`config.mk`:
```
export PLATFORM = ihp-sg13g2
export DESIGN_NAME = stack_sequencer
export DESIGN_NICKNAME = d
export VERILOG_FILES = /design/src/rtl/stack_sequencer.sv
export SDC_FILE = /design/constraint.sdc
export NUM_CORES = 1
export LEC_CHECK = 0
export ABC_CLOCK_PERIOD_IN_PS = 1640
export BUFFER_PORTS_ARGS = -buffer_cell sg13g2_buf_2
export CELL_PAD_IN_SITES_DETAIL_PLACEMENT = 0
export CELL_PAD_IN_SITES_GLOBAL_PLACEMENT = 2
export CORE_MARGIN = 24
export CORE_UTILIZATION = 30
export CTS_BUF_LIST = sg13g2_buf_4 sg13g2_buf_8
export DETAILED_ROUTE_END_ITERATION = 8
export PLACE_DENSITY = 0.87
export SYNTH_ARGS = -nofsm -noshare
export SYNTH_HDL_FRONTEND = slang
export SYNTH_SLANG_ARGS = --single-unit
```
`constraint.sdc`:
```
create_clock -name clk -period 1.64 [get_ports clk]
set_clock_uncertainty 0.15 [all_clocks]
set_input_delay 0 -clock clk [delete_from_list [all_inputs] [get_ports clk]]
set_output_delay 0 -clock clk [all_outputs]
set_load 0.03 [all_outputs]
```
`src/rtl/stack_sequencer.sv`:
```
// stack_sequencer
//   Sequences the 6502-style stack pointer S for all stack traffic: single-byte
//   push/pull, JSR/RTS, BRK/IRQ/NMI entry, RTI, and the reset S-dummy reads.
//   The block owns no copy of S. It steers the external S register through
//   s_load/s_sel, and it forms the page-1 stack address from s_value.
//
// Ports
//   clk, rst              rising-edge clock; asynchronous active-high reset
//   cmd_valid/cmd_ready   command handshake with the decoder (ready only in IDLE)
//   cmd_op[2:0]           0 PUSH1, 1 PULL1, 2 PUSH2, 3 PULL2, 4 PUSH3, 5 PULL3,
//                         6 RSTSEQ, 7 illegal
//   s_value[7:0]          current S register value
//   s_load, s_sel[1:0]    S register load enable / select (0 hold, 1 +1, 2 -1)
//   mem_addr[ADDR_W-1:0]  stack address {STACK_PAGE, s_value}
//   mem_rd, mem_wr        bus strobes, held until mem_ready
//   mem_ready             bus completes the current access this cycle
//   wsel[1:0]             write source: 0 A/P byte, 1 PCH, 2 PCL, 3 P
//   rsel[1:0]             read destination: 0 A/P, 1 PCH, 2 PCL, 3 P
//   rd_capture            destination loads read data this cycle
//   busy, done, err       not-idle flag; finish pulse; illegal-op pulse with done
module stack_sequencer #(
    parameter logic [7:0]  STACK_PAGE = 8'h01,
    parameter int unsigned ADDR_W     = 16
) (
    input  logic              clk,
    input  logic              rst,
    input  logic              cmd_valid,
    output logic              cmd_ready,
    input  logic [2:0]        cmd_op,
    input  logic [7:0]        s_value,
    output logic              s_load,
    output logic [1:0]        s_sel,
    output logic [ADDR_W-1:0] mem_addr,
    output logic              mem_rd,
    output logic              mem_wr,
    input  logic              mem_ready,
    output logic [1:0]        wsel,
    output logic [1:0]        rsel,
    output logic              rd_capture,
    output logic              busy,
    output logic              done,
    output logic              err
);

    typedef enum logic [2:0] {
        ST_IDLE,
        ST_PUSH,
        ST_INC,
        ST_PULL,
        ST_DUMMY,
        ST_FIN
    } state_t;

    typedef enum logic [2:0] {
        OP_PUSH1   = 3'd0,
        OP_PULL1   = 3'd1,
        OP_PUSH2   = 3'd2,
        OP_PULL2   = 3'd3,
        OP_PUSH3   = 3'd4,
        OP_PULL3   = 3'd5,
        OP_RSTSEQ  = 3'd6,
        OP_ILLEGAL = 3'd7
    } op_t;

    state_t            state_q, state_d;
    op_t               op_q, op_d;
    logic [1:0]        idx_q, idx_d;
    logic [1:0]        len_q, len_d;
    logic [1:0]        idx_nxt;
    logic              last_byte;
    logic [ADDR_W-1:0] stack_addr;

    assign idx_nxt    = idx_q + 2'd1;
    assign last_byte  = (idx_nxt == len_q);
    assign stack_addr = ADDR_W'({STACK_PAGE, s_value});
    assign busy       = (state_q != ST_IDLE);

    always_ff @(posedge clk or posedge rst) begin
        if (rst) begin
            state_q <= ST_IDLE;
            op_q    <= OP_PUSH1;
            idx_q   <= '0;
            len_q   <= '0;
        end else begin
            state_q <= state_d;
            op_q    <= op_d;
            idx_q   <= idx_d;
            len_q   <= len_d;
        end
    end

    always_comb begin
        state_d    = state_q;
        op_d       = op_q;
        idx_d      = idx_q;
        len_d      = len_q;
        // cmd_ready is masked by rst so every output reads 0 while reset is held
        cmd_ready  = 1'b0;
        s_load     = 1'b0;
        s_sel      = 2'd0;
        mem_addr   = '0;
        mem_rd     = 1'b0;
        mem_wr     = 1'b0;
        wsel       = 2'd0;
        rsel       = 2'd0;
        rd_capture = 1'b0;
        done       = 1'b0;
        err        = 1'b0;

        case (state_q)
            ST_IDLE: begin
                cmd_ready = !rst;
                if (cmd_valid && cmd_ready) begin
                    op_d  = op_t'(cmd_op);
                    idx_d = '0;
                    case (op_t'(cmd_op))
                        OP_PUSH1:  begin len_d = 2'd1; state_d = ST_PUSH;  end
                        OP_PULL1:  begin len_d = 2'd1; state_d = ST_INC;   end
                        OP_PUSH2:  begin len_d = 2'd2; state_d = ST_PUSH;  end
                        OP_PULL2:  begin len_d = 2'd2; state_d = ST_INC;   end
                        OP_PUSH3:  begin len_d = 2'd3; state_d = ST_PUSH;  end
                        OP_PULL3:  begin len_d = 2'd3; state_d = ST_INC;   end
                        OP_RSTSEQ: begin len_d = 2'd3; state_d = ST_DUMMY; end
                        default:   begin len_d = 2'd1; state_d = ST_FIN;   end
                    endcase
                end
            end

            ST_PUSH: begin
                mem_wr   = 1'b1;
                mem_addr = stack_addr;
                // multi-byte pushes go PCH, PCL, P: source code is idx+1
                wsel     = (op_q == OP_PUSH1) ? 2'd0 : idx_nxt;
                if (mem_ready) begin
                    s_load  = 1'b1;
                    s_sel   = 2'd2;
                    idx_d   = idx_nxt;
                    state_d = last_byte ? ST_FIN : ST_PUSH;
                end
            end

            ST_INC: begin
                s_load  = 1'b1;
                s_sel   = 2'd1;
                state_d = ST_PULL;
            end

            ST_PULL: begin
                mem_rd   = 1'b1;
                mem_addr = stack_addr;
                // pulls mirror the push order: P, PCL, PCH, i.e. len-idx
                rsel     = (op_q == OP_PULL1) ? 2'd0 : (len_q - idx_q);
                if (mem_ready) begin
                    rd_capture = 1'b1;
                    idx_d      = idx_nxt;
                    state_d    = last_byte ? ST_FIN : ST_INC;
                end
            end

            ST_DUMMY: begin
                mem_rd   = 1'b1;
                mem_addr = stack_addr;
                if (mem_ready) begin
                    s_load  = 1'b1;
                    s_sel   = 2'd2;
                    idx_d   = idx_nxt;
                    state_d = last_byte ? ST_FIN : ST_DUMMY;
                end
            end

            ST_FIN: begin
                done    = 1'b1;
                err     = (op_q == OP_ILLEGAL);
                state_d = ST_IDLE;
            end

            default: state_d = ST_IDLE;
        endcase
    end

endmodule

```
==> impl.org, run 1 <==
** Clocking
- Clock Tree Buf Depth :: 2
- TritonCTS built the clock tree.
- Clock-pin slew was measured on the worst setup and hold paths at 40 ps.
- Number of buffers added for setup after CTS :: 0
- In this run, CTS created clock tree buffers numbering 3.
- H-tree Lvls :: 1
- Clock insertion delay at the later pin of the skew report :: 160 ps
- Total number of clock tree sinks :: 10
- The tree is rooted in a sg13g2_buf_4.
- Post-CTS Resized :: 0

** Timing
- Setup violations remaining at the end of the flow were counted as 0.
- Shortest clock period the worst path allows after layout :: 1470 ps
- Setup TNS :: 0 ps
- Remaining max-slew budget at the tightest pin :: 0.936
- The final count of pins violating max slew came to 0.
- Hold Fails Final Rpt :: 0
- For the pin with the worst max-slew slack, the measured transition is 160 ps.
- Derived from the worst setup path, the maximum achievable clock frequency is 682 MHz.
- Final Cycle Share :: 0.895
- RSZ-0062 raised after global routing :: false
- Number of max-fanout violations in the final report :: 0

** Die
- Core box area :: 0.00490 mm2
- Initial Utilization :: 0.319
- Overall die area :: 0.0144 mm2
- Horizontal die dimension :: 120 um
- From bottom edge to top edge, the die measures 120 um.
- During tapcell insertion the tool placed 0 well taps.
- Boundary pin count :: 45
- Number of placement rows :: 18

** Finish
- Final Cell Area :: 0.00206 mm2
- Growth of design area from synthesis to finish :: 31.8%
- 0 antenna diodes ended up in the layout.
- Post-route non-filler standard cell count :: 171
- Counting the fill cells in the layout gives 332.
- In the final layout, the share of cells above drive strength 1 is 0.251.
- Nets :: 188

** Synth
- Area fraction in and, or, nand and nor cells after synthesis :: 0.371
- Post-synth top area share :: 0.314
- The synthesized-area fraction occupied by ao, oa, aoi and oai cells is 0.147.
- The commonest cells after synthesis are sg13g2_and2_1 (14), sg13g2_nand2_1 (14), sg13g2_o21ai_1 (12).
- Each instance of the synthesized netlist takes up on average 12.8 um2.
- For this run, the number of Yosys warnings is 1.
- Largest family of logic cells by synthesized area :: simple AND/OR/NAND/NOR gates
- The cell area that synthesis handed to floorplanning was 0.00156 mm2.
- Of the synthesized area, sequential elements account for 0.314.
- For this run, the leading register cell type out of synthesis is sg13g2_dfrbpq_1.
- Share of the synthesized netlist area taken by xor and xnor gates :: 0.0279
- The synthesized design contains 10 register bits.
- Synth unique cells :: 30
- Number of standard cells after synthesis :: 122
- Dominant cell type by area after synthesis :: sg13g2_dfrbpq_1
- In the post-synthesis netlist, the biggest area contributors are sg13g2_dfrbpq_1 (31%), sg13g2_and2_1 (8.1%), sg13g2_o21ai_1 (7.0%), sg13g2_nand2_1 (6.5%), sg13g2_nand2b_1 (4.1%).
- Share of synthesized area spent on multiplexers :: 0.0476

** Global routing
- Wire length of the first global-routing pass :: 6440 um
- Number of antenna violations at the first check in global routing :: 0
- GR Util All Layers :: 0.0406
- Largest net degree at the start of global routing :: 9
- The number of global-route vias before repair is 975.
- GRT overflow :: 0

** Worst setup path
- STA classifies the critical path startpoint as an input port.
- Worst endpoint required time :: 1540 ps
- The startpoint identified for the worst register-to-register timing path is state_q[2].
- Setup Crit Path Kind :: in -> reg
- Critical-path maximum fanout :: 5
- Crit path capture type :: flip-flop
- For flop-to-flop paths, the worst setup slack is 230 ps.
- Critical register-to-register path endpoint :: len_q[0]
- Crit path arrival time :: 1370 ps
- Measured in cells, the most critical reg-to-reg path has a length of 5.

** Min path
- The worst hold path begins at cmd_valid.
- The worst hold path belongs to the class in -> reg.
- The worst hold path terminates at len_q[1].
- Instance count along the most critical hold path :: 4

** Routing
- After detailed routing, the number of vias per cell comes to 5.63.
- Final WL :: 4260 um
- Wire length per cell after detailed routing :: 24.9 um
- For this run, the detailed router's first-pass iteration total came to 4.
- Count of vias placed by the detailed router :: 962
- The detailed router finished its first iteration with 75 violations.
- Remaining design rule violation count :: 0
- The detail route stage leaves a number of antenna-violating nets equal to 0.

** Power and ir drop
- Largest voltage drop on the vdd net :: 6140 uV
- Total leakage power :: 186 nW
- Power per cell area :: 887 mW/mm2

** Placed design
- Inst Count DP :: 160
- Area of placed instances :: 0.00189 mm2
- Summed over all nets, the half-perimeter wirelength after detailed placement is 3550 um.
- Final RePlAce weighted congestion :: 0.617
- The count of buffers added on input and output ports is 37.

** Status
- The flow ran to the end, and the final reports show no timing, DRC or antenna violations.

** Run
- The tool flagged a number of max-cap violations equal to 0.
## power by group
group	switching (W)	internal (W)	total [W]
clock network	0.0000479	0.0000670	0.000115
logic	0.000659	0.000457	0.00112
registers	0.0000972	0.000498	0.000595
## kinds of logic after synthesis
| family | after synthesis |
|---|---|
| flops | 10 |
| simple gates | 64 |
| buf+inv | 18 |
| compound gates | 22 |
| xor+xnor | 3 |
| other cells | 1 |
| mux | 4 |
## timing repair
| action | CTS | global route |
|---|---|---|
| hold buffers | 8 | 0 |
| setup endpoints to repair | 0 | 0 |
| hold endpoints to repair | 8 | 0 |
## routing by layer
metal	wire length [um]	share of wire	global-route usage
Metal5	0	0	0
Metal4	64	0.015	0
Metal3	2020	0.47	0.0654
Metal2	2170	0.51	0.101
## layout make-up
cell class	instances	area, um2	area share
multi-input combinational	93	927	0.450
sequential	10	490	0.238
tie	7	50.8	0.0247
clock buffer	3	43.5	0.0211
inverter	7	38.1	0.0185
timing repair buffer	51	510	0.248
## how the worst max path moves through the flow
stage,from,to,slack [ps],cells after the start
4_1_cts,cmd_op[1],len_q[0],200,6
6_report,cmd_op[1],len_q[0],170,6
5_1_grt,cmd_op[1],len_q[0],150,6
2_1_floorplan,idx_q[1],state_q[2],590,4
3_3_place_gp,idx_q[1],state_q[2],500,4
3_5_place_dp,state_q[0],mem_addr[5],470,7
## stage by stage
stage / setup WS [ps] / total power [W] / utilization / hold slack [ps]
floorplan: 586 / 0.00137 / - / -70.1
global placement: 496 / 0.00168 / 0.385 / 62.1
detailed placement: 466 / 0.00169 / 0.385 / 60.9
CTS: 197 / 0.00184 / 0.420 / 22.0
global route: 147 / 0.00196 / 0.420 / 54.0
finish: 173 / 0.00183 / 0.420 / 20.9
## registers in the layout, summed over array words and instances, names as in the netlist
name	count
len_q	2
state_q	3
idx_q	2
op_q	3
## critical path, cell delays in order
cell,delay (ps)
sg13g2_dlygate4sd3_1,360
sg13g2_buf_2,100
sg13g2_nor2b_1,80
sg13g2_dlygate4sd3_1,380
sg13g2_o21ai_1,80
sg13g2_dlygate4sd3_1,380
## cell usage in the layout, fill, tap and decap left out
cell type             instances
sg13g2_buf_2                 37
sg13g2_nand2_1               14
sg13g2_and2_1                14
sg13g2_o21ai_1               12
sg13g2_dfrbpq_1              10
sg13g2_dlygate4sd3_1          8
sg13g2_inv_1                  7
sg13g2_nor2_1                 7
sg13g2_nand2b_1               7
sg13g2_tielo                  7
sg13g2_nor2b_1                6
sg13g2_buf_1                  6
sg13g2_a221oi_1               4
sg13g2_mux2_1                 3
sg13g2_xor2_1                 3
sg13g2_a21oi_1                3
sg13g2_nand3_1                3
sg13g2_buf_4                  3
sg13g2_a21o_1                 2
sg13g2_nor3_1                 2
sg13g2_and4_1                 2
sg13g2_nand3b_1               2
sg13g2_or3_1                  1
sg13g2_nand2b_2               1
sg13g2_mux2_2                 1
sg13g2_and3_1                 1
sg13g2_nand2_2                1
sg13g2_or2_1                  1
sg13g2_a22oi_1                1
sg13g2_nand4_1                1
sg13g2_nor4_1                 1
(Power assumes the default switching activity.)
==> run 2, diff against run 1 <==
--- a/config.mk
+++ b/config.mk
@@ -13,7 +13,7 @@
 export CORE_UTILIZATION = 30
 export CTS_BUF_LIST = sg13g2_buf_4 sg13g2_buf_8
 export DETAILED_ROUTE_END_ITERATION = 8
-export PLACE_DENSITY = 0.87
+export PLACE_DENSITY_LB_ADDON = 0.1
 export SYNTH_ARGS = -nofsm -noshare
 export SYNTH_HDL_FRONTEND = slang
 export SYNTH_SLANG_ARGS = --single-unit
==> impl.org, run 2 (synthesized netlist as in run 1, its figures left out) <==
** Clocking
- Once the clock tree was built, the setup fixing pass inserted 0 buffers.
- TritonCTS built the clock tree.
- Clock-pin slew on the worst setup and hold paths :: 40 ps
- Clock Tree Buf Depth :: 2
- The tree is rooted in a sg13g2_buf_4.
- The clock drives 10 sinks.
- After clock tree synthesis, the flow added hold-fix buffers numbering 5.
- Clock buffers created by TritonCTS :: 3
- Post-CTS Resized :: 0
- H-tree Lvls :: 1
- Clock insertion delay at the later pin of the skew report :: 160 ps

** Min path
- The path class of the tightest hold or removal check is in -> reg.
- Launch point of the worst hold path :: cmd_valid

** Finish
- After the flow finishes, the layout carries non-filler instances totaling 168.
- Area used by multi-input combinational logic :: 927 um2
- Antenna diode instance count :: 0
- Of the cells placed in the final design, the portion with a size suffix greater than 1 is 0.262.
- The top cell types in the final layout, fill and taps aside, are sg13g2_buf_2 (38), sg13g2_nand2_1 (14), sg13g2_and2_1 (14).
- Registers with the most flip-flops :: op_q (3), state_q (3)
- The final layout contains 185 nets.
- Count of fill cells added during filler insertion :: 341
- From synthesis to final layout, the design area changed by 28.8%.
- The library cell used most frequently in the layout, excluding fill and tap cells, is sg13g2_buf_2.
- Sequential cell area in the final layout :: 490 um2

** Power and ir drop
- In this run the static leakage power is 186 nW.
- In this run the power density over the cells is 902 mW/mm2.
- Largest voltage drop on the vdd net :: 4640 uV

** Timing
- In the finished design, the share of the clock period the worst path needs comes to 0.812.
- Setup repair after global routing left no endpoint under its margin.
- Setup TNS :: 0 ps
- Based on the critical path, the design can be clocked at up to 751 MHz.
- Headroom to the max-slew limit came out at 0.927.
- Smallest setup slack after layout :: 308 ps
- Max-slew violation count :: 0
- Worst hold-check slack :: 15.2 ps
- Number of max-fanout violations in the final report :: 0
- The total count of hold-check failures in the final report was 0.
- At the pin with the least slew margin, the transition time is 182 ps.
- Count of endpoints failing setup in the final report :: 0
- Shortest clock period the worst path allows after layout :: 1330 ps

** Status
- The run finished with clean final reports.

** Global routing
- Largest net degree at the start of global routing :: 9
- The total overflow left after global routing is 0.
- The number of global-route vias before repair came to 958.
- The number of antenna violations at the first check in global routing came to 0.
- The first global-routing pass estimated 6440 um of wire.
- GR Util All Layers :: 0.0408

** Placed design
- Once placement completed, the tool counted placed cells totaling 160.
- Prior to clock tree synthesis, the placed netlist has a worst setup slack of 473 ps.
- Detailed placement ended at an HPWL of 3570 um.
- Port buffering added 37 buffers.
- At the end of routability-driven placement, the weighted congestion stood at 0.507.

** Worst setup path
- In this run the worst setup path begins at state_q[0].
- The worst register-to-register path begins at idx_q[1].
- Critical-path maximum fanout :: 8
- For the worst setup path, the data arrival time is 1180 ps.
- Setup Crit Path Kind :: reg -> out
- Worst Setup Start Kind :: flip-flop
- STA classifies the critical path endpoint as a primary output.
- STA puts the critical path data required time at 1490 ps.

** Routing
- Wire length per cell after detailed routing :: 25.0 um
- The first detailed-routing pass took 6 iterations.
- Count of vias placed by the detailed router :: 923
- In the detailed route, the total length drawn on Metal3 is 1560 um.
- In this run, the number of DRC markers left after iteration 0 of detailed routing was 40.
- Uppermost layer routed :: Metal4
- DR vias/cell :: 5.49
- Remaining design rule violation count :: 0
- Total routed wire length on the Metal2 layer :: 2620 um
- Routed wl Metal4 :: 19 um
- Antenna viol nets, final :: 0
- After detailed routing, the total wire length is 4200 um.

** Run
- Max-capacitance violation count :: 0

** Die
- After floorplanning, the core was divided into 18 placement rows.
- From left edge to right edge, the die measures 120 um.
- Well tap count :: 0
- The die covers 0.0144 mm2.
- Boundary pin count :: 45
- For this configuration, the core starts out at a cell density of 0.319.
- In this run the vertical extent of the chip is 120 um.
- Core box area :: 0.00490 mm2
-- run 2: cell types whose count changed in the layout (fill, tap and decap cells not counted), sizes merged --
cell,before,now
dlygate4sd3,8,5
-- run 2: critical path, stage by stage (launching register included) --
cell and delay (ps):
sg13g2_dfrbpq_1 210, sg13g2_buf_2 120, sg13g2_nor2_1 130, sg13g2_nand2_1 120
sg13g2_nand2_2 60, sg13g2_buf_1 140, sg13g2_and2_1 120, sg13g2_buf_2 120
-- run 2: where the power goes --
group	switching (W)	internal, W
combinational	0.000665	0.000444
clock	0.0000490	0.0000670
sequential	0.0000929	0.000498
total	0.000807	0.00101
-- run 2: worst paths after layout --
check / to / slack [ps] / cells after the start
max in group asynchronous: state_q[1] / 730 / 4
min in group asynchronous: len_q[1] / 400 / 3
max reg2reg: state_q[2] / 460 / 4
min: state_q[0] / 20 / 4
max: mem_addr[6] / 310 / 7
min reg2reg: len_q[1] / 160 / 2
-- run 2: final cells by class --
class,instances,share of cell area
Multi-Input combinational cell,93,0.461
Inverter,7,0.0189
Sequential cell,10,0.243
Timing Repair Buffer,48,0.230
Tie cell,7,0.0252
Clock buffer,3,0.0216
-- run 2: through the flow --
stage	power [W]	instance area, um2	util
final	0.00182	2010	0.411
after global routing	0.00196	2010	0.411
after CTS	0.00183	2010	0.411
after detailed placement	0.00171	1890	0.385
after global placement	0.00172	1890	0.385
after floorplan	0.00137	1610	-
-- run 2: per-layer routing --
layer / GRT usage / vias up
Metal1: - / 498
Metal5: 0 / -
Metal4: 0 / 0
Metal2: 0.116 / 417
Metal3: 0.0545 / 8
==> run 3, diff against run 2 <==
--- a/config.mk
+++ b/config.mk
@@ -5,12 +5,12 @@
 export SDC_FILE = /design/constraint.sdc
 export NUM_CORES = 1
 export LEC_CHECK = 0
-export ABC_CLOCK_PERIOD_IN_PS = 1640
+export ABC_CLOCK_PERIOD_IN_PS = 1200
 export BUFFER_PORTS_ARGS = -buffer_cell sg13g2_buf_2
 export CELL_PAD_IN_SITES_DETAIL_PLACEMENT = 0
 export CELL_PAD_IN_SITES_GLOBAL_PLACEMENT = 2
 export CORE_MARGIN = 24
-export CORE_UTILIZATION = 30
+export CORE_UTILIZATION = 25
 export CTS_BUF_LIST = sg13g2_buf_4 sg13g2_buf_8
 export DETAILED_ROUTE_END_ITERATION = 8
 export PLACE_DENSITY_LB_ADDON = 0.1
==> constraint.sdc (replaced) <==
create_clock -name clk -period 1.2 [get_ports clk]
set_clock_uncertainty 0.15 [all_clocks]
set_input_delay 0 -clock clk [delete_from_list [all_inputs] [get_ports clk]]
set_output_delay 0 -clock clk [all_outputs]
set_load 0.03 [all_outputs]
==> impl.org, run 3 (synthesized netlist as in run 1, its figures left out) <==
** Timing
- Shortest clock period the worst path allows after layout :: 1130 ps
- Fmax :: 882 MHz
- Number of max-fanout violations in the final report :: 0
- Worst Tran Pin Value :: 175 ps
- Dividing the final minimum period by the clock period gives 0.945.
- Measured against its own limit, the worst slew margin works out to 0.930.
- Setup violations remaining at the end of the flow were counted as 0.
- Worst hold-check slack :: 62.2 ps
- Max-slew violation count :: 0
- Smallest setup slack after layout :: 66.1 ps
- The total count of hold-check failures in the final report is 0.

** Die
- Well tap count :: 0
- Core box area :: 0.00595 mm2
- The initialized floorplan defines 20 standard-cell rows.
- The initial utilization of the core area, before any placement, comes to 0.262.
- Horizontal die dimension :: 127 um
- For this design the top-level I/O count stands at 45.
- Overall die area :: 0.0161 mm2
- The die is 127 um tall.

** Routing
- Detail Route Metal3 WL :: 2220 um
- The detailed router put a total of 2270 um of wire on Metal2.
- In this run, the number of DRC markers left after iteration 0 of detailed routing was 30.
- Wire length per cell after detailed routing :: 25.1 um
- Dividing the detail-routed via count by the number of cells gives 5.30.
- The detail route stage leaves a number of antenna-violating nets equal to 0.
- Remaining design rule violation count :: 0
- Routed wl Metal4 :: 11 um
- The first TritonRoute pass finished after 4 iterations.
- Summed over all layers, the routed wires come to 4500 um.
- Count of vias placed by the detailed router :: 949

** Worst setup path
- Crit path arrival time :: 980 ps
- The startpoint identified for the worst register-to-register timing path is state_q[0].
- In this run the critical register-to-register path is captured at op_q[2].
- Along the worst path, the maximum fanout reaches 7.
- Measured in cells, the most critical reg-to-reg path has a length of 4.
- Crit path capture :: rsel[0]
- STA puts the critical path data required time at 1050 ps.
- STA classifies the critical path startpoint as a flip-flop.
- Setup slack on the worst reg-to-reg path comes out at 100 ps.
- STA classifies the critical path endpoint as a primary output.
- Start point of the critical path :: state_q[0]
- The critical path is of the reg -> out type.

** Status
- Status :: finished clean

** Global routing
- Global routing finished with a remaining overflow of 0.
- The number of antenna violations at the first check in global routing was 0.
- GR Util All Layers :: 0.0374
- The first global-routing pass estimated 6520 um of wire.
- Entering global routing, the biggest net connects 9 pins.
- Vias in the first global route :: 999

** Power and ir drop
- Of the total power, registers draw 0.312.
- Int Power :: 0.00146 W
- Of the total power, the clock network draws 0.061.
- Power per cell area :: 1210 mW/mm2
- Sw frac :: 0.437
- The share of total power dissipated in combinational logic is 0.627.
- VDD sags by at most 4160 uV.
- Net switching power :: 0.00113 W
- For this design the static power due to leakage is 243 nW.

** Min path
- Hold Crit Class :: in -> out

** Finish
- Commonest non-fill, non-tap cell in the layout :: sg13g2_buf_2
- Count of fill cells added during filler insertion :: 424
- Layout cell share with drive strength beyond 1 :: 0.302
- Antenna diode instance count :: 0
- From synthesis to final layout, the design area changed by 37.2%.
- In the final layout, the registers with the most flip-flops are op_q (3), state_q (3).
- In the layout the commonest cells are sg13g2_buf_2 (39), sg13g2_and2_1 (14), sg13g2_o21ai_1 (12), sg13g2_buf_1 (12), sg13g2_nand2_1 (11).
- The net count of the finished layout is 196.

** Clocking
- Clock buffers created by TritonCTS :: 3
- Clock insertion delay at the later pin of the skew report :: 160 ps
- Clock root buffer :: sg13g2_buf_4
- Total number of clock tree sinks :: 10
- No sink is reached through more buffers than the 2 on the longest clock path.
- Clock-pin slew on the worst setup and hold paths :: 40 ps
- H-tree Lvls :: 1
- TritonCTS built the clock tree.

** Placed design
- Worst slack at placement :: 121 ps
- Detailed placer's ending HPWL :: 3720 um
- Routability-driven placement finished with a final weighted congestion of 0.594.
- Number of port buffers :: 37

** Run
- Max-capacitance violation count :: 0
-- run 3: timing repair --
action	4_1_cts	5_1_grt
endpoints found under the setup margin	10	12
gates resized for setup	4	7
hold buffers	7	0
endpoints found under the hold margin	8	0
pin swaps	0	1
setup buffers	0	2
-- run 3: worst min-delay path by stage --
| stage | from | endpoint | cells past startpoint |
|---|---|---|---|
| 3_5_place_dp | rst | cmd_ready | 3 |
| 4_1_cts | s_value[5] | mem_addr[5] | 3 |
| 5_1_grt | s_value[1] | mem_addr[1] | 3 |
| 3_3_place_gp | rst | cmd_ready | 3 |
| 2_1_floorplan | rst | cmd_ready | 1 |
| 6_report | s_value[1] | mem_addr[1] | 3 |
-- run 3: power groups by stage --
stage | sequential [W] | combinational [W] | clock, W
after floorplan | 0.000757 | 0.00111 | 0
after global placement | 0.000798 | 0.00159 | 0
after detailed placement | 0.000799 | 0.00158 | 0
after CTS | 0.000801 | 0.00161 | 0.000162
after global routing | 0.000823 | 0.00178 | 0.000176
final | 0.000807 | 0.00162 | 0.000158
-- run 3: layout make-up --
cell class,count,area (um2),share of cell area
multi-input combinational,93,945,0.441
timing repair buffer,59,570,0.266
sequential,10,495,0.231
tie,7,50.8,0.0237
clock buffer,3,43.5,0.0203
inverter,7,38.1,0.0178
-- run 3: per-layer routing --
| layer | vias to the layer above | GRT usage | part of all wire |
|---|---|---|---|
| Metal1 | 518 | - | - |
| Metal2 | 425 | 0.0880 | 0.50 |
| Metal3 | 6 | 0.0643 | 0.49 |
| Metal4 | 0 | 0 | 0.0024 |
| Metal5 | - | 0 | 0 |
-- run 3: metrics by stage --
step | utilization | TNS (ps) | power [W] | area (um2) | cells
floorplan | - | 0 | 0.00187 | 1610 | 128
global placement | 0.326 | 0 | 0.00239 | 1940 | 167
detailed placement | 0.326 | 0 | 0.00238 | 1940 | 167
CTS | 0.354 | 0 | 0.00257 | 2110 | 177
global route | 0.360 | -0.608 | 0.00278 | 2140 | 179
finish | 0.360 | 0 | 0.00259 | 2140 | 179
-- run 3: worst max-delay path, stage by stage (launching register included) --
cell	delay (ps)
sg13g2_dfrbpq_2	230
sg13g2_buf_2	110
sg13g2_nor2b_2	120
sg13g2_nand2_2	90
sg13g2_a221oi_1	110
sg13g2_buf_2	160
